## src/rtl/gpio_reg_bank.sv

```systemverilog
// gpio_reg_bank
//   Decodes the PS GPIO write bus into a bank of NUM_REGS configuration
//   registers, each REG_W bits wide. Registers wider than one data byte are
//   assembled MSB-first over consecutive writes to the same address.
//   Addresses flagged in TRIG_MASK are trigger registers: a write to one
//   produces a single-cycle pulse and stores nothing.
//
// Ports
//   clk          in   system clock
//   rst          in   synchronous active-high reset
//   gpio_in      in   raw PS GPIO bus {strobe, data, addr}, asynchronous to clk
//   reg_out      out  register i at bits [i*REG_W +: REG_W]
//   reg_wr_pulse out  one-cycle pulse when register i commits
//   trig_pulse   out  one-cycle pulse on a write to trigger register i
//   err_addr     out  sticky flag: a write hit an address outside the bank
//   wr_count     out  number of detected write events, wraps at 2^16
module gpio_reg_bank #(
    parameter int                  GPIO_W_CLK_BIT = 24,
    parameter int                  ADDR_W         = 16,
    parameter int                  DATA_W         = 8,
    parameter int                  NUM_REGS       = 16,
    parameter int                  REG_W          = 32,
    parameter logic [ADDR_W-1:0]   BASE_ADDR      = ADDR_W'(16'h0000),
    parameter logic [NUM_REGS-1:0] TRIG_MASK      = NUM_REGS'(32'h0000_0007)
) (
    input  logic                      clk,
    input  logic                      rst,
    input  logic [GPIO_W_CLK_BIT:0]   gpio_in,
    output logic [NUM_REGS*REG_W-1:0] reg_out,
    output logic [NUM_REGS-1:0]       reg_wr_pulse,
    output logic [NUM_REGS-1:0]       trig_pulse,
    output logic                      err_addr,
    output logic [15:0]               wr_count
);

    localparam int BYTES = REG_W / DATA_W;
    localparam int CNT_W = $clog2(BYTES + 1);
    localparam int IDX_W = (NUM_REGS > 1) ? $clog2(NUM_REGS) : 1;

    typedef enum logic [1:0] {
        ST_IDLE     = 2'd0,
        ST_ASSEMBLE = 2'd1,
        ST_COMMIT   = 2'd2
    } state_t;

    // Synchroniser and edge detection
    logic [GPIO_W_CLK_BIT:0] s1_r;
    logic [GPIO_W_CLK_BIT:0] s2_r;
    logic                    s3_r;
    logic [1:0]              fill_r;
    logic                    armed_r;

    // Assembly state
    state_t             state_r;
    state_t             state_nxt_s;
    logic [CNT_W-1:0]   byte_cnt_r;
    logic [CNT_W-1:0]   byte_cnt_nxt_s;
    logic [REG_W-1:0]   stage_r;
    logic [REG_W-1:0]   stage_nxt_s;
    logic [IDX_W-1:0]   stage_idx_r;
    logic [IDX_W-1:0]   stage_idx_nxt_s;
    logic [NUM_REGS-1:0] trig_nxt_s;
    logic               commit_s;
    logic               err_nxt_s;

    // Decoded fields of the synchronised bus
    logic               strobe_s;
    logic [ADDR_W-1:0]  addr_s;
    logic [DATA_W-1:0]  data_s;
    logic [ADDR_W:0]    offset_s;
    logic               in_range_s;
    logic [IDX_W-1:0]   idx_s;
    logic               is_trig_s;
    logic               event_s;

    assign strobe_s   = s2_r[GPIO_W_CLK_BIT];
    assign addr_s     = s2_r[ADDR_W-1:0];
    assign data_s     = s2_r[ADDR_W+DATA_W-1:ADDR_W];
    // One extra bit so the subtraction cannot wrap back into range.
    assign offset_s   = {1'b0, addr_s} - {1'b0, BASE_ADDR};
    assign in_range_s = (addr_s >= BASE_ADDR) && (offset_s < (ADDR_W+1)'(NUM_REGS));
    assign idx_s      = offset_s[IDX_W-1:0];
    assign is_trig_s  = TRIG_MASK[idx_s];
    assign event_s    = strobe_s & ~s3_r & armed_r;

    // Two-flop synchroniser, previous-strobe flop and arming logic.
    // fill_r marks when s2 holds a real sample of gpio_in rather than its
    // reset value; without it a strobe held high across reset release would
    // look like a low-then-high transition and fire a spurious write.
    always_ff @(posedge clk) begin
        if (rst) begin
            s1_r    <= '0;
            s2_r    <= '0;
            s3_r    <= 1'b0;
            fill_r  <= 2'b00;
            armed_r <= 1'b0;
        end else begin
            s1_r    <= gpio_in;
            s2_r    <= s1_r;
            s3_r    <= strobe_s;
            fill_r  <= {fill_r[0], 1'b1};
            armed_r <= armed_r | (fill_r[1] & ~strobe_s);
        end
    end

    // Next-state logic: event decode, byte assembly and commit sequencing.
    always_comb begin
        state_nxt_s     = state_r;
        byte_cnt_nxt_s  = byte_cnt_r;
        stage_nxt_s     = stage_r;
        stage_idx_nxt_s = stage_idx_r;
        trig_nxt_s      = '0;
        commit_s        = 1'b0;
        err_nxt_s       = err_addr;
        case (state_r)
            ST_IDLE, ST_ASSEMBLE: begin
                if (event_s) begin
                    if (!in_range_s) begin
                        err_nxt_s = 1'b1;
                    end else if (is_trig_s) begin
                        trig_nxt_s[idx_s] = 1'b1;
                        byte_cnt_nxt_s    = '0;
                        state_nxt_s       = ST_IDLE;
                    end else if ((byte_cnt_r == '0) || (stage_idx_r != idx_s)) begin
                        // First byte, or a different register: drop any partial word.
                        stage_nxt_s     = REG_W'(data_s);
                        stage_idx_nxt_s = idx_s;
                        byte_cnt_nxt_s  = CNT_W'(1);
                        state_nxt_s     = (byte_cnt_nxt_s == CNT_W'(BYTES)) ? ST_COMMIT : ST_ASSEMBLE;
                    end else begin
                        stage_nxt_s    = (stage_r << DATA_W) | REG_W'(data_s);
                        byte_cnt_nxt_s = byte_cnt_r + CNT_W'(1);
                        state_nxt_s    = (byte_cnt_nxt_s == CNT_W'(BYTES)) ? ST_COMMIT : ST_ASSEMBLE;
                    end
                end else begin
                    state_nxt_s = state_r;
                end
            end
            ST_COMMIT: begin
                // Events are spaced so that none can land in this cycle.
                commit_s       = 1'b1;
                byte_cnt_nxt_s = '0;
                state_nxt_s    = ST_IDLE;
            end
            default: begin
                byte_cnt_nxt_s = '0;
                state_nxt_s    = ST_IDLE;
            end
        endcase
    end

    // Assembly state registers.
    always_ff @(posedge clk) begin
        if (rst) begin
            state_r     <= ST_IDLE;
            byte_cnt_r  <= '0;
            stage_r     <= '0;
            stage_idx_r <= '0;
        end else begin
            state_r     <= state_nxt_s;
            byte_cnt_r  <= byte_cnt_nxt_s;
            stage_r     <= stage_nxt_s;
            stage_idx_r <= stage_idx_nxt_s;
        end
    end

    // Registered outputs: register bank, pulses, error flag and event counter.
    always_ff @(posedge clk) begin
        if (rst) begin
            reg_out      <= '0;
            reg_wr_pulse <= '0;
            trig_pulse   <= '0;
            err_addr     <= 1'b0;
            wr_count     <= 16'd0;
        end else begin
            trig_pulse   <= trig_nxt_s;
            err_addr     <= err_nxt_s;
            wr_count     <= wr_count + (event_s ? 16'd1 : 16'd0);
            reg_wr_pulse <= '0;
            if (commit_s) begin
                reg_out[int'(stage_idx_r)*REG_W +: REG_W] <= stage_r;
                reg_wr_pulse[stage_idx_r]                 <= 1'b1;
            end else begin
                reg_out <= reg_out;
            end
        end
    end

endmodule

```

## config.mk

```make
export PLATFORM = asap7
export DESIGN_NAME = gpio_reg_bank
export DESIGN_NICKNAME = d
export VERILOG_FILES = /design/src/rtl/gpio_reg_bank.sv
export SDC_FILE = /design/constraint.sdc
export NUM_CORES = 1
export LEC_CHECK = 0
export ABC_AREA = 1
export BUFFER_PORTS_ARGS = -buffer_cell BUFx2_ASAP7_75t_R
export CORE_MARGIN = 1
export CORE_UTILIZATION = 56
export CORNER = TC
export DETAILED_ROUTE_END_ITERATION = 16
export MAX_ROUTING_LAYER = M5
export PLACE_DENSITY = 0.81
export SYNTH_ARGS = -nofsm -noshare
export SYNTH_HDL_FRONTEND = slang
export SYNTH_SLANG_ARGS = --single-unit
```

## constraint.sdc

```tcl
# times in ps, capacitances in fF
create_clock -name clk -period 340 [get_ports clk]
set_clock_uncertainty 5 [all_clocks]
set_input_delay 0 -clock clk [delete_from_list [all_inputs] [get_ports clk]]
set_output_delay 0 -clock clk [all_outputs]
set_load 2 [all_outputs]
```

* Word-level counts from Yosys, hierarchy flattened *
Memory sizes are Yosys's and may differ from the RTL's. A register that Yosys moved wholly into a read port is not among the register bits.
Index checks and enable logic that the tools add are counted.

word-level totals
  ROM bits = 16
  logic and storage cells = 71
  input port bits = 27
  register bits = 656
  output and inout bits = 561
  memories kept = 1

memory list
  name             depth  width  read ports  clocked after memory_dff  write ports  RTL line  RTL
  (no name shown)  16     1      1           1                         0            83        assign is_trig_s = TRIG_MASK[idx_s];

cells by class
  reductions and logical operators = 13
  $lt $le $gt $ge = 5
  add/subtract/negate cells = 3
  shifts and indexed selects = 2
  bitwise operators = 12
  equal/unequal tests = 4
  mux-type cells = 16

operator list
  kind                                                               count
  bitwise mux 512 bit                                                1
  variable shift 32 x 33 -> 512 bit, first input constant            1
  variable part select 32 x 33 -> 512 bit                            1
  negation 9 -> 33 bit                                               1
  two-way mux 32 bit                                                 1
  bitwise OR 32 x 8 -> 32 bit                                        1
  adder 16 x 1 -> 16 bit                                             1
  < comparator 16 x 5 -> 1 bit, second input constant                1
  < comparator 4 x 5 -> 1 bit, second input constant                 2
  demux 1 bit (select 4 bit)                                         2
  greater-or-equal comparator 4 x 1 -> 1 bit, second input constant  2
  inverter 1 bit                                                     7
  two-way mux 1 bit                                                  6
  two-way mux 2 bit                                                  3
  two-way mux 3 bit                                                  2
  OR reduction 2 bit                                                 3
  AND reduction 5 bit                                                1
  OR reduction 5 bit                                                 1
  two-way mux 4 bit                                                  1
  inequality test 4 bit                                              1
  AND reduction 4 bit                                                1
  adder 3 x 1 -> 3 bit, second input constant                        1
  bitwise AND 1 bit                                                  3
  equality test 3 bit, second input constant                         1
  other kinds (9)                                                    10

* Longest topological paths before layout *
Gate-level depths: netlist of the first run.

  word-level depth = 5
  depth in mapped cells = 9
  depth with buffers taken out = 7

* Worst setup path after synthesis of the first run *
Ideal clock, no wire load.

  path type = register to register
  from = register state_r[1]
  to = register reg_out[88]
  path buffers = 1
  arrival = 255.7 ps
  slack = 61.4 ps
  setup time = 18.0 ps
  cell stages (with the launch flop) = 8
  data required time = 317.0 ps
  clock period less this slack = 278.6 ps
  cells stage by stage = DFFHQNx1 -> NOR2x2 -> NAND2x2 -> NOR2x2 -> INVx2 -> BUFx4f -> OA21x2 -> OA21x2

between the ends
  cells in the longest elaborated chain, start to end = 2

RTL lines
  element                        RTL line  RTL
  start, declared                54        state_t state_r;
  start signal, assigned         160       state_r <= state_nxt_s;
  equality test 2 bit            115       case (state_r)
  two-way mux 1 bit              115
  end signal, assigned by index  181       reg_out[int'(stage_idx_r)*REG_W +: REG_W] <= stage_r;
  end signal, assigned           184       reg_out <= reg_out;
  end, declared                  29        output logic [NUM_REGS*REG_W-1:0] reg_out,

Every way passes these cells.
A chain may end at the register's enable or synchronous reset.

* Final worst setup path of the first run *
  from = register state_r[0]
  to = register reg_out[49]

The elaborated chain is that of the path after synthesis.

==> results.txt, run 1 <==
The run finished with clean final reports. The startpoint identified for the worst hold timing path is rst. In this run the remaining antenna-violating nets after routing total 0. After synthesis, the netlist uses 31 different library cells.

At the pin with the least slew margin, the transition time is 246 ps. The clock latency reported for the late side of the worst-skew pair came out at 97 ps. The mean post-synth cell area is around 0.13 µm². Setup repair after global routing left no endpoint under its margin. The DRC violation count after routing came out at 0. The count of nets after finishing came out at between 3000 and 4000.

The wire length on M3 is about 5100 µm. In this run, synthesis produced a sequential element count of ~660. The number of gates given a new drive strength after cts is 0. The number of I/O pins is approximately 590. The ratio of cells with drive above 1 in the final layout came out at 0.418. The floorplan step set the die width to approximately 29 µm. The number of cells on the worst reg-to-reg path is 7. The worst slew slack as a fraction of its limit came out at 0.231.

In this run the number of H-tree levels came out at 2. The path type of the worst setup path is reg2reg. The area of the mapped netlist came out at 396 µm². The worst hold path terminates at wr_count[3]. The number of warnings issued by yosys came out at 1.

The peak supply drop is between 5 and 6 mV. The first global-routing pass estimated approximately 15000 µm of wire. Buffers placed on the I/O ports in this run total around 600. For the final routed database, the setup TNS stands at 0 ps. STA classifies the critical path startpoint as a flip-flop. The total vias in the final route came out at between 20000 and 30000. The initialized floorplan defines 98 standard-cell rows. The wire length on M4 is about 1300 µm.

The final cell utilization of the core came out at 0.662. The maximum clock rate came out at around 3.1 GHz. The static leakage came out at 487 nW. The sum of routed wire length over all layers is 10700 µm. The highest fanout seen on the critical path came out at 32. The die covers 817 µm². The cell area after placement is ~440 µm². TritonCTS built the clock tree. The area added between synthesis and finish came out at 17.5%. The clock tree buffer depth came out at 3.

The height of the die came out at roughly 29 µm. The overall global routing resource usage came out at 0.197. The first-pass detailed-route iteration total is 5. The count of inserted antenna diode cells came out at 0. The smallest clock period supported by the final layout is computed as ~320 ps. The endpoint identified for the worst register-to-register timing path is reg_out[49]. The worst endpoint required time is roughly 410 ps. The max-cap violation count is 0. The initial core utilization is 0.564. The clock slew at the register clock pins of the worst setup and hold paths came out at about 18 ps.

The number of nets handed over by synthesis was between 3000 and 4000. With fillers left out, the area of the finished cells amounts to about 460 µm². The half-perimeter wire length of the detailed placement result came out at ~7600 µm.

In the final routing, the length of wire on M2 measures roughly 3900 µm. Entering global routing, the biggest net connects between 80 and 90 pins. The worst register-to-register path has a setup slack of 19 ps. The final count of negative-setup-slack endpoints is 0. In the routed layout, each cell is associated on average with a via count of approximately 7.2. Global routing finished with a remaining overflow of 0. The hold path depth is 7. The clock root buffer master is BUFx8_ASAP7_75t_R. The final weighted congestion in routability-driven placement is about 0.66.

In the finished design, the share of the clock period the worst path needs comes to 0.944. The total area inside the core boundary comes to 702 µm². The element type at the critical path end is a flip-flop. The final-report hold violation count came out at 0. The routed wire length per instance came out at about 2.7 µm. The final max-slew violation count is 0.

The instance count of the mapped netlist came out at between 3000 and 4000. The kind of path behind the tightest hold check is in2reg. The arrival time of the worst setup path came out at between 300 and 400 ps. The sequential-to-total area share from yosys stat came out at 0.484. The via count of the first global-routing pass is around 25000. The ratio of total power to cell area is 9030 nW/µm².

The first-iteration detailed-routing DRC count is ~600. Counting every sink on the clock net gives approximately 660. The number of buffers created by CTS came out at 35. The startpoint identified for the worst register-to-register timing path is state_r[0].
-- sequential cells by signal (all words and copies together), names as in the netlist, 2 cells and up --
name,cells
reg_out,512
stage_r,32
s1_r,25
s2_r,25
reg_wr_pulse,16
trig_pulse,16
wr_count,16
stage_idx_r,4
byte_cnt_r,3
fill_r,2
state_r,2
-- cell families after synthesis --
family	after synthesis	share of synthesized area
AND/OR/NAND/NOR	476	0.116
AO/OA/AOI/OAI	1019	0.279
buffers and inverters	859	0.118
XOR/XNOR	6	0.00247
flip-flops	657	0.484
-- repair_timing --
item | 4_1_cts | 5_1_grt
setup buffers | 0 | 0
hold buffers | 148 | 0
endpoints found under the hold margin | 102 | 0
endpoints found under the setup margin | 0 | 0
-- cell usage after synthesis (all sizes together) --
cell type  number  share of area
AND4            1        0.00026
NAND2          76          0.018
AND3           18         0.0040
OR3            42         0.0093
BUF           224          0.047
AND2          113          0.025
DFFHQN        657           0.48
OA21          471           0.12
XNOR2           4         0.0017
NOR3           19         0.0080
NAND3          16         0.0075
INV           635          0.071
AO21          139          0.031
OAI21         115          0.034
XOR2            2        0.00081
AOI21         233          0.069
OR4             1        0.00026
NOR2          190          0.043
AOI211         44          0.019
OA211          17         0.0050
-- critical path, stage by stage (launching register included) --
cell	delay (ps)
DFFHQNx1_ASAP7_75t_R	55
INVx2_ASAP7_75t_R	19
NOR2x2_ASAP7_75t_R	27
NAND2x2_ASAP7_75t_R	37
NOR2x2_ASAP7_75t_R	22
INVx2_ASAP7_75t_R	56
OA21x2_ASAP7_75t_R	44
OA21x2_ASAP7_75t_R	22
-- stage by stage --
stage | std cells | total power [mW] | worst slack, ps | hold WS, ps
4_1_cts | 3943 | 4.19 | 23.2 | 0.0104
3_5_place_dp | 3733 | 2.52 | 27.0 | 19.2
2_1_floorplan | 3017 | 2.51 | 61.4 | 2.03
5_1_grt | 3943 | 4.26 | 11.3 | 1.07
3_3_place_gp | 3733 | 2.52 | 30.0 | 19.1
6_report | 3943 | 4.19 | 19.0 | 6.72
-- cells in the final DEF (no fill, tap or decap), types with 13 or more instances in the layout --
cell type,instances
AND2x2_ASAP7_75t_R,113
AO21x1_ASAP7_75t_R,139
OAI21x1_ASAP7_75t_R,115
AOI211x1_ASAP7_75t_R,44
BUFx16f_ASAP7_75t_R,31
OA21x2_ASAP7_75t_R,471
AOI21x1_ASAP7_75t_R,233
DFFHQNx1_ASAP7_75t_R,657
BUFx6f_ASAP7_75t_R,31
BUFx2_ASAP7_75t_R,737
OR3x1_ASAP7_75t_R,42
AND3x1_ASAP7_75t_R,18
BUFx3_ASAP7_75t_R,74
NOR2x1_ASAP7_75t_R,180
NAND2x1_ASAP7_75t_R,69
NAND3x1_ASAP7_75t_R,13
OA211x2_ASAP7_75t_R,17
INVx1_ASAP7_75t_R,619
NOR3x1_ASAP7_75t_R,18
-- worst max-delay path by stage --
stage / slack [ps] / depth (start not counted) / to / from
detailed placement: 27 / 5 / reg_out[303] / stage_idx_r[3]
global placement: 30 / 5 / reg_out[304] / stage_idx_r[3]
global route: 11 / 7 / reg_out[47] / state_r[0]
floorplan: 61 / 7 / reg_out[88] / state_r[1]
CTS: 23 / 7 / reg_out[49] / state_r[0]
finish: 19 / 7 / reg_out[49] / state_r[0]
-- cell type report --
cell class / count / area [µm²]
Inverter: 635 / 28.1
Sequential cell: 657 / 192
Multi-Input combinational cell: 1501 / 157
Fill cell: 3581 / 237
Tap cell: 246 / 7.17
Timing Repair Buffer: 842 / 65.1
Clock buffer: 50 / 14.3
Clock inverter: 12 / 1.31
-- routing by layer --
| layer | global-route usage | up-vias | share of wire |
|---|---|---|---|
| M4 | 0.0488 | 399 | 0.12 |
| M5 | 0.0328 | 0 | 0.036 |
| M1 | - | 10700 | - |
| M6 | - | 0 | 0 |
| M3 | 0.303 | 2025 | 0.48 |
| M7 | - | - | 0 |
| M2 | 0.356 | 15400 | 0.36 |
-- power breakdown --
part / switching (mW) / internal, mW / total (mW)
combinational: 0.0909 / 0.0790 / 0.170
clock: 0.814 / 0.911 / 1.72
sequential: 0.00634 / 2.29 / 2.30
total: 0.911 / 3.28 / 4.19
No activity file was read; power rests on OpenSTA's default activity.
==> run 2: changes to the inputs <==
--- a/config.mk
+++ b/config.mk
@@ -6,6 +6,7 @@
 export NUM_CORES = 1
 export LEC_CHECK = 0
 export ABC_AREA = 1
+export ABC_CLOCK_PERIOD_IN_PS = 340
 export BUFFER_PORTS_ARGS = -buffer_cell BUFx2_ASAP7_75t_R
 export CORE_MARGIN = 1
 export CORE_UTILIZATION = 56
@@ -13,6 +14,7 @@
 export DETAILED_ROUTE_END_ITERATION = 16
 export MAX_ROUTING_LAYER = M5
 export PLACE_DENSITY = 0.81
+export RECOVER_POWER = 25
 export SYNTH_ARGS = -nofsm -noshare
 export SYNTH_HDL_FRONTEND = slang
 export SYNTH_SLANG_ARGS = --single-unit
==> results.txt, run 2 (synthesis gave the netlist of run 1 again) <==
Status: completed (unchanged). The top layer used by detailed routing is M5 (unchanged). The kind of start point of the critical path was a primary input (was flip-flop). The master of the slowest instance on the critical path is INVx1_ASAP7_75t_R (was INVx2_ASAP7_75t_R).

The overall global routing resource usage was 0.197 (unchanged). The height of the die is 28.6 µm (unchanged). The setup slack of the worst register-to-register path was 18 ps (was 19 ps). The gate family responsible for the most delay along the worst path is buffers and inverters (was simple AND/OR/NAND/NOR gates). The wire length on M3 is 5060 µm (was 5070 µm). The die footprint came out at 817 µm² (unchanged). The share of the clock period used by the worst path after layout came out at 0.963 (was 0.944).

The half-perimeter wire length of the detailed placement result was 7570 µm (unchanged). The final max-slew violation count came out at 0 (unchanged). The worst endpoint required time is 412 ps (about the same). The flip-flop count of the largest register after layout was 512 (unchanged). Most frequent cells in the layout: BUFx2_ASAP7_75t_R, DFFHQNx1_ASAP7_75t_R, INVx1_ASAP7_75t_R, OA21x2_ASAP7_75t_R, AOI21x1_ASAP7_75t_R (unchanged).

The TritonCTS clock tree is built (unchanged). RSZ-0062 raised after global routing: false (unchanged). The ratio of total power to cell area came to 9030 nW/µm² (about the same).

The path type of the worst setup path is in2reg (was reg2reg). The register with the most flip-flops is reg_out (unchanged). The most common cell after layout, fill and taps aside is BUFx2_ASAP7_75t_R (unchanged). The global-route congestion overflow total is 0 (unchanged). The count of nets after finishing is 3699 (unchanged). The worst slew slack as a fraction of its limit is 0.230 (was 0.231). The clock tree buffer depth is 3 (unchanged). Regs by FF count: reg_out (512), stage_r (32) (unchanged). The cell that appears most often on the critical path is BUFx2_ASAP7_75t_R. The number of sinks on the clock net is 657 (unchanged). The initial core utilization came to 0.564 (unchanged). The routed wire length per instance is 2.70 µm (about the same). The final critical delay including setup and external delays came to 327 ps (was 321 ps).

The wire length on M4 came out at 1330 µm (about the same). The row count is 98 (unchanged). The area added between synthesis and finish came out at 17.4% (was 17.5%). The core area is 702 µm² (unchanged). The number of buffers created by CTS came to 35 (unchanged). The kind of path behind the tightest hold check was in2reg (unchanged).

The number of stages on the worst setup path is 8 (was 7). The total vias in the final route was 28500 (about the same). The filler-free cell count of the finished design came out at 3943 (unchanged).

The chip width came out at 28.6 µm (unchanged). The count of inserted antenna diode cells came out at 0 (unchanged). The wire length of the first global-routing pass came out at 15400 µm (unchanged). Ordered cell list for the critical path: BUFx2 -> BUFx2 -> BUFx2 -> BUFx2 -> INVx1 -> BUFx3 -> OAI21x1 -> AOI21x1 (was INVx2 -> NOR2x2 -> NAND2x2 -> NOR2x2 -> INVx2 -> OA21x2 -> OA21x2). The element type at the critical path end was a flip-flop (unchanged). The max-cap violation count came out at 0 (unchanged). The ratio of cells with drive above 1 in the final layout came out at 0.418 (about the same). The number of I/O pins came out at 588 (unchanged). The static leakage is 487 nW (about the same). The final-report hold violation count came to 0 (unchanged). The final count of negative-setup-slack endpoints came out at 0 (unchanged). The hold-critical path endpoint is s1_r[21] (was wr_count[3]). The arrival time of the worst setup path came out at 400 ps (was 393 ps). The number of buffer and inverter stages on the critical path is 6 (was 2).

The final weighted congestion in routability-driven placement is 0.658 (unchanged). The number of H-tree branching levels came out at 2 (unchanged). The DRC violation count after routing came out at 0 (unchanged).

The final-layout fill cell count is 3589 (was 3581). The maximum clock rate is 3.05 GHz (was 3.12 GHz). The clock root buffer master is BUFx8_ASAP7_75t_R (unchanged). The sum of routed wire length over all layers is 10700 µm (about the same). The worst min-delay path startpoint is gpio_in[21] (was rst). The highest fanout seen on the critical path is 62 (was 32). The clock latency reported for the late side of the worst-skew pair came out at 96 ps (was 97 ps). The M2 wire length is 3870 µm (was 3880 µm).

The reg-to-reg endpoint is reg_out[49] (unchanged). The startpoint of the worst-slack reg-to-reg timing path is state_r[0] (unchanged). The biggest cell delay along the critical path was 115 ps (was 56 ps). The transition at the pin with the smallest max-transition slack is 247 ps (was 246 ps).

The number of gates given a new drive strength after cts came to 0 (unchanged). The first-iteration detailed-routing DRC count came out at 638 (was 603). The hold path depth is 7 (unchanged). The largest net degree at the start of global routing is 87 (unchanged). The instance count after placement with tap cells included was 3733 (unchanged). The first-pass detailed-route iteration total is 4 (was 5).

The clock slew at the register clock pins of the worst setup and hold paths is 21 ps (was 18 ps). The remaining number of nets flagged by the antenna check after routing came out at 0 (unchanged). The summed negative setup slack over all endpoints came out at 0 ps (unchanged). The peak supply drop is 5.09 mV (about the same). The number of cells on the worst reg-to-reg path came to 7 (unchanged). The via density per instance is 7.24 (about the same). The via count of the first global-routing pass came out at 25400 (unchanged). The port buffer count is 587 (unchanged).
==> run 2: per-stage QoR <==
step	setup slack (ps)	hold WS [ps]	instance area, µm²	power, mW	utilization
floorplan	61.4	2.03	396	2.51	-
global placement	30.0	19.1	438	2.52	0.625
detailed placement	27.0	19.2	438	2.52	0.625
CTS	23.2	0.0104	465	4.19	0.662
global route	8.36	1.07	464	4.26	0.662
finish	12.5	5.92	464	4.19	0.662
==> run 2: worst max-delay path by stage <==
stage,start,end,slack [ps]
after floorplan,state_r[1],reg_out[88],61
final,rst,reg_out[431],13
after global routing,rst,reg_out[280],8
after detailed placement,stage_idx_r[3],reg_out[303],27
after CTS,state_r[0],reg_out[49],23
after global placement,stage_idx_r[3],reg_out[304],30
==> run 2: power by group <==
part           switching, mW  internal, mW  total (mW)  leakage [nW]
clock network          0.813         0.911        1.72          23.7
logic                 0.0908        0.0795       0.171           319
registers            0.00634          2.29        2.30           144
==> run 2: layout make-up <==
class                           count  area, µm²  area share
Sequential cell                   657        192       0.412
Multi-Input combinational cell   1501        157       0.339
Timing Repair Buffer              842       64.8       0.140
Inverter                          635       28.1      0.0604
Clock buffer                       50       14.3      0.0307
Tap cell                          246       7.17      0.0154
Clock inverter                     12       1.31     0.00283
==> run 2: per-layer routing <==
layer,up-vias,track usage
M6,0,-
M7,-,-
M5,0,0.0328
M1,10700,-
M4,394,0.0488
M3,2094,0.303
M2,15300,0.356
==> run 2: repair_timing <==
action                                 4_1_cts  5_1_grt
setup endpoints to repair                    0        0
setup buffers                                0        0
hold buffers                               148        0
endpoints found under the hold margin      102        0
==> run 2: tightest hold or removal path, delay by kind of cell <==
kind	cells	cell delay (ps)
and+or+nand+nor	1	19
buffers and inverters	6	103
==> run 3: changes to the inputs <==
--- a/config.mk
+++ b/config.mk
@@ -9,11 +9,12 @@
 export ABC_CLOCK_PERIOD_IN_PS = 340
 export BUFFER_PORTS_ARGS = -buffer_cell BUFx2_ASAP7_75t_R
 export CORE_MARGIN = 1
-export CORE_UTILIZATION = 56
+export CORE_UTILIZATION = 58
 export CORNER = TC
+export CTS_BUF_LIST = BUFx8_ASAP7_75t_R
 export DETAILED_ROUTE_END_ITERATION = 16
 export MAX_ROUTING_LAYER = M5
-export PLACE_DENSITY = 0.81
+export PLACE_DENSITY = 0.84
 export RECOVER_POWER = 25
 export SYNTH_ARGS = -nofsm -noshare
 export SYNTH_HDL_FRONTEND = slang
==> results.txt, run 3 (synthesis gave the netlist of run 1 again) <==
The most common cell after layout, fill and taps aside is BUFx2_ASAP7_75t_R (unchanged). The highest fanout seen on the critical path came to 32 (was 62). The final-report hold violation count is 0 (unchanged). The summed negative setup slack over all endpoints came out at 0 ps (unchanged). The largest net degree at the start of global routing came out at 90 (was 87).

The chip width is 28.1 µm (was 28.6 µm). The number of gates given a new drive strength after cts is 0 (unchanged). The first-pass detailed-route iteration total came out at 4 (unchanged). The TritonCTS clock tree is built (unchanged). The core area was 676 µm² (was 702 µm²). The clock tree buffer depth is 3 (unchanged). The initial core utilization is 0.585 (was 0.564).

The flip-flop count of the largest register after layout came to 512 (unchanged). The wire length of the first global-routing pass came out at 15400 µm (about the same). The remaining number of nets flagged by the antenna check after routing is 0 (unchanged). The number of H-tree branching levels was 3 (was 2). The share of the clock period used by the worst path after layout is 0.951 (was 0.963). The element type at the critical path end is a flip-flop (unchanged). The port buffer count came out at 587 (unchanged). The via density per instance is 7.24 (about the same). The number of buffer and inverter stages on the critical path was 2 (was 6). The final weighted congestion in routability-driven placement came to 0.651 (was 0.658). The master of the slowest instance on the critical path was DFFHQNx1_ASAP7_75t_R (was INVx1_ASAP7_75t_R). The final max-slew violation count was 0 (unchanged). The number of buffers created by CTS is 77 (was 35). The area added between synthesis and finish is 17.8% (was 17.4%).

The total vias in the final route came out at 28900 (was 28500). The global-route congestion overflow total is 0 (unchanged). The arrival time of the worst setup path came out at 393 ps (was 400 ps).

The hold-critical path endpoint is s1_r[18] (was s1_r[21]). The final critical delay including setup and external delays is 323 ps (was 327 ps). The half-perimeter wire length of the detailed placement result is 7490 µm (was 7570 µm). The cell area after placement is 438 µm² (about the same). The overall global routing resource usage was 0.205 (was 0.197). The ratio of cells with drive above 1 in the final layout was 0.420 (was 0.418). The clock root buffer master is BUFx8_ASAP7_75t_R (unchanged). The number of cells on the worst reg-to-reg path came out at 6 (was 7).

The worst slew slack as a fraction of its limit came out at 0.210 (was 0.230). The kind of start point of the critical path is a flip-flop (was primary input). The path type of the worst setup path is reg2reg (was in2reg). Status: completed (unchanged).

The sum of routed wire length over all layers came out at 10700 µm (about the same). The die footprint came out at 790 µm² (was 817 µm²). The post-route cell area came to 466 µm² (was 464 µm²). Most frequent cells in the layout: BUFx2_ASAP7_75t_R, DFFHQNx1_ASAP7_75t_R, INVx1_ASAP7_75t_R, OA21x2_ASAP7_75t_R, AOI21x1_ASAP7_75t_R (unchanged). The clock slew at the register clock pins of the worst setup and hold paths came out at 16 ps (was 21 ps). The row count is 96 (was 98). The first-iteration detailed-routing DRC count came to 704 (was 638).

The dominant cell type by count on the critical path is OA21x2_ASAP7_75t_R (was BUFx2_ASAP7_75t_R). The setup slack of the worst register-to-register path came out at 17 ps (was 18 ps). The height of the die is 28.1 µm (was 28.6 µm). The DRC violation count after routing came out at 0 (unchanged). The peak supply drop came out at 4.02 mV (was 5.09 mV).

The reg-to-reg endpoint is reg_out[87] (was reg_out[49]). The register with the most flip-flops is reg_out (unchanged). The via count of the first global-routing pass is 25600 (was 25400). The clock latency reported for the late side of the worst-skew pair is 92 ps (was 96 ps). The transition at the pin with the smallest max-transition slack was 253 ps (was 247 ps). RSZ-0062 raised after global routing: false (unchanged). The hold path depth is 7 (unchanged). The routed wire length per instance came to 2.69 µm (was 2.70 µm).

The max-cap violation count is 0 (unchanged). The number of I/O pins is 588 (unchanged). The number of setup buffers added after CTS came out at 0 (unchanged). The worst endpoint required time is 410 ps (was 412 ps).

The total of hold buffers inserted after clock tree synthesis came to 129 (was 148). The gate family responsible for the most delay along the worst path is buffers and inverters (unchanged). The static leakage is 485 nW (was 487 nW). The final count of negative-setup-slack endpoints came out at 0 (unchanged). The number of stages on the worst setup path is 6 (was 8).

The count of nets after finishing came to 3722 (was 3699). The maximum clock rate came out at 3.09 GHz (was 3.05 GHz). Regs by FF count: reg_out (512), stage_r (32) (unchanged). Ordered cell list for the critical path: INVx3 -> OR3x1 -> NOR2x2 -> INVx2 -> OA21x2 -> OA21x2 (was BUFx2 -> BUFx2 -> BUFx2 -> BUFx2 -> INVx1 -> BUFx3 -> OAI21x1 -> AOI21x1).

The startpoint of the worst-slack reg-to-reg timing path is stage_idx_r[2] (was state_r[0]). The count of inserted antenna diode cells came out at 0 (unchanged). The number of sinks on the clock net came out at 657 (unchanged). The worst min-delay path startpoint is gpio_in[18] (was gpio_in[21]).

The biggest cell delay along the critical path came to 80 ps (was 115 ps). The ratio of total power to cell area came to 9130 nW/µm² (was 9030 nW/µm²). The kind of path behind the tightest hold check was in2reg (unchanged).
run 3: cell types whose count changed in the layout (fill, tap and decap cells not counted), sizes merged:
| cell | before | now |
|---|---|---|
| BUF | 892 | 917 |
| CKINVDC | 1 | 0 |
| INV | 646 | 674 |
run 3: worst max-delay path by stage:
stage / startpoint / end / slack [ps]
4_1_cts: stage_idx_r[2] / reg_out[78] / 25
6_report: stage_idx_r[2] / reg_out[87] / 17
3_5_place_dp: stage_idx_r[2] / reg_out[82] / 24
5_1_grt: stage_idx_r[2] / reg_out[93] / 11
3_3_place_gp: stage_idx_r[3] / reg_out[341] / 28
2_1_floorplan: state_r[1] / reg_out[88] / 61
run 3: stage by stage:
stage / instances / hold slack (ps) / utilization / power, mW / worst slack, ps
final: 3990 / 10.2 / 0.689 / 4.25 / 16.8
after global routing: 3990 / 4.90 / 0.689 / 4.33 / 10.5
after CTS: 3990 / 2.16 / 0.689 / 4.24 / 25.3
after detailed placement: 3728 / 19.1 / 0.648 / 2.52 / 24.4
after global placement: 3728 / 19.1 / 0.648 / 2.52 / 27.8
after floorplan: 3017 / 2.03 / - / 2.51 / 61.4
run 3: worst reg2reg max path: stages (launching register included):
cell and delay (ps):
DFFHQNx1_ASAP7_75t_R 80, INVx3_ASAP7_75t_R 30, OR3x1_ASAP7_75t_R 37, NOR2x2_ASAP7_75t_R 18, INVx2_ASAP7_75t_R 53, OA21x2_ASAP7_75t_R 64, OA21x2_ASAP7_75t_R 22
run 3: final cells by class:
class	instances	area (µm²)
Fill cell	3382	210
Sequential cell	657	192
Multi-Input combinational cell	1501	157
Timing Repair Buffer	823	63.4
Inverter	635	28.1
Clock buffer	94	16.4
Tap cell	241	7.03
Clock inverter	39	2.03
run 3: metal layers:
metal	up-vias	part of all wire	GRT usage	wire (µm)
M1	10800	-	-	-
M2	15400	0.36	0.370	3840
M3	2292	0.47	0.314	5070
M4	435	0.13	0.0490	1450
M5	0	0.036	0.0371	382
M6	0	0	-	0
M7	-	0	-	0
run 3: power by group:
part	leakage, nW	total, mW	internal (mW)	switching, mW
Clock	24.0	1.78	0.958	0.819
Combinational	317	0.167	0.0755	0.0913
Sequential	144	2.31	2.30	0.00683
Total	485	4.25	3.34	0.918
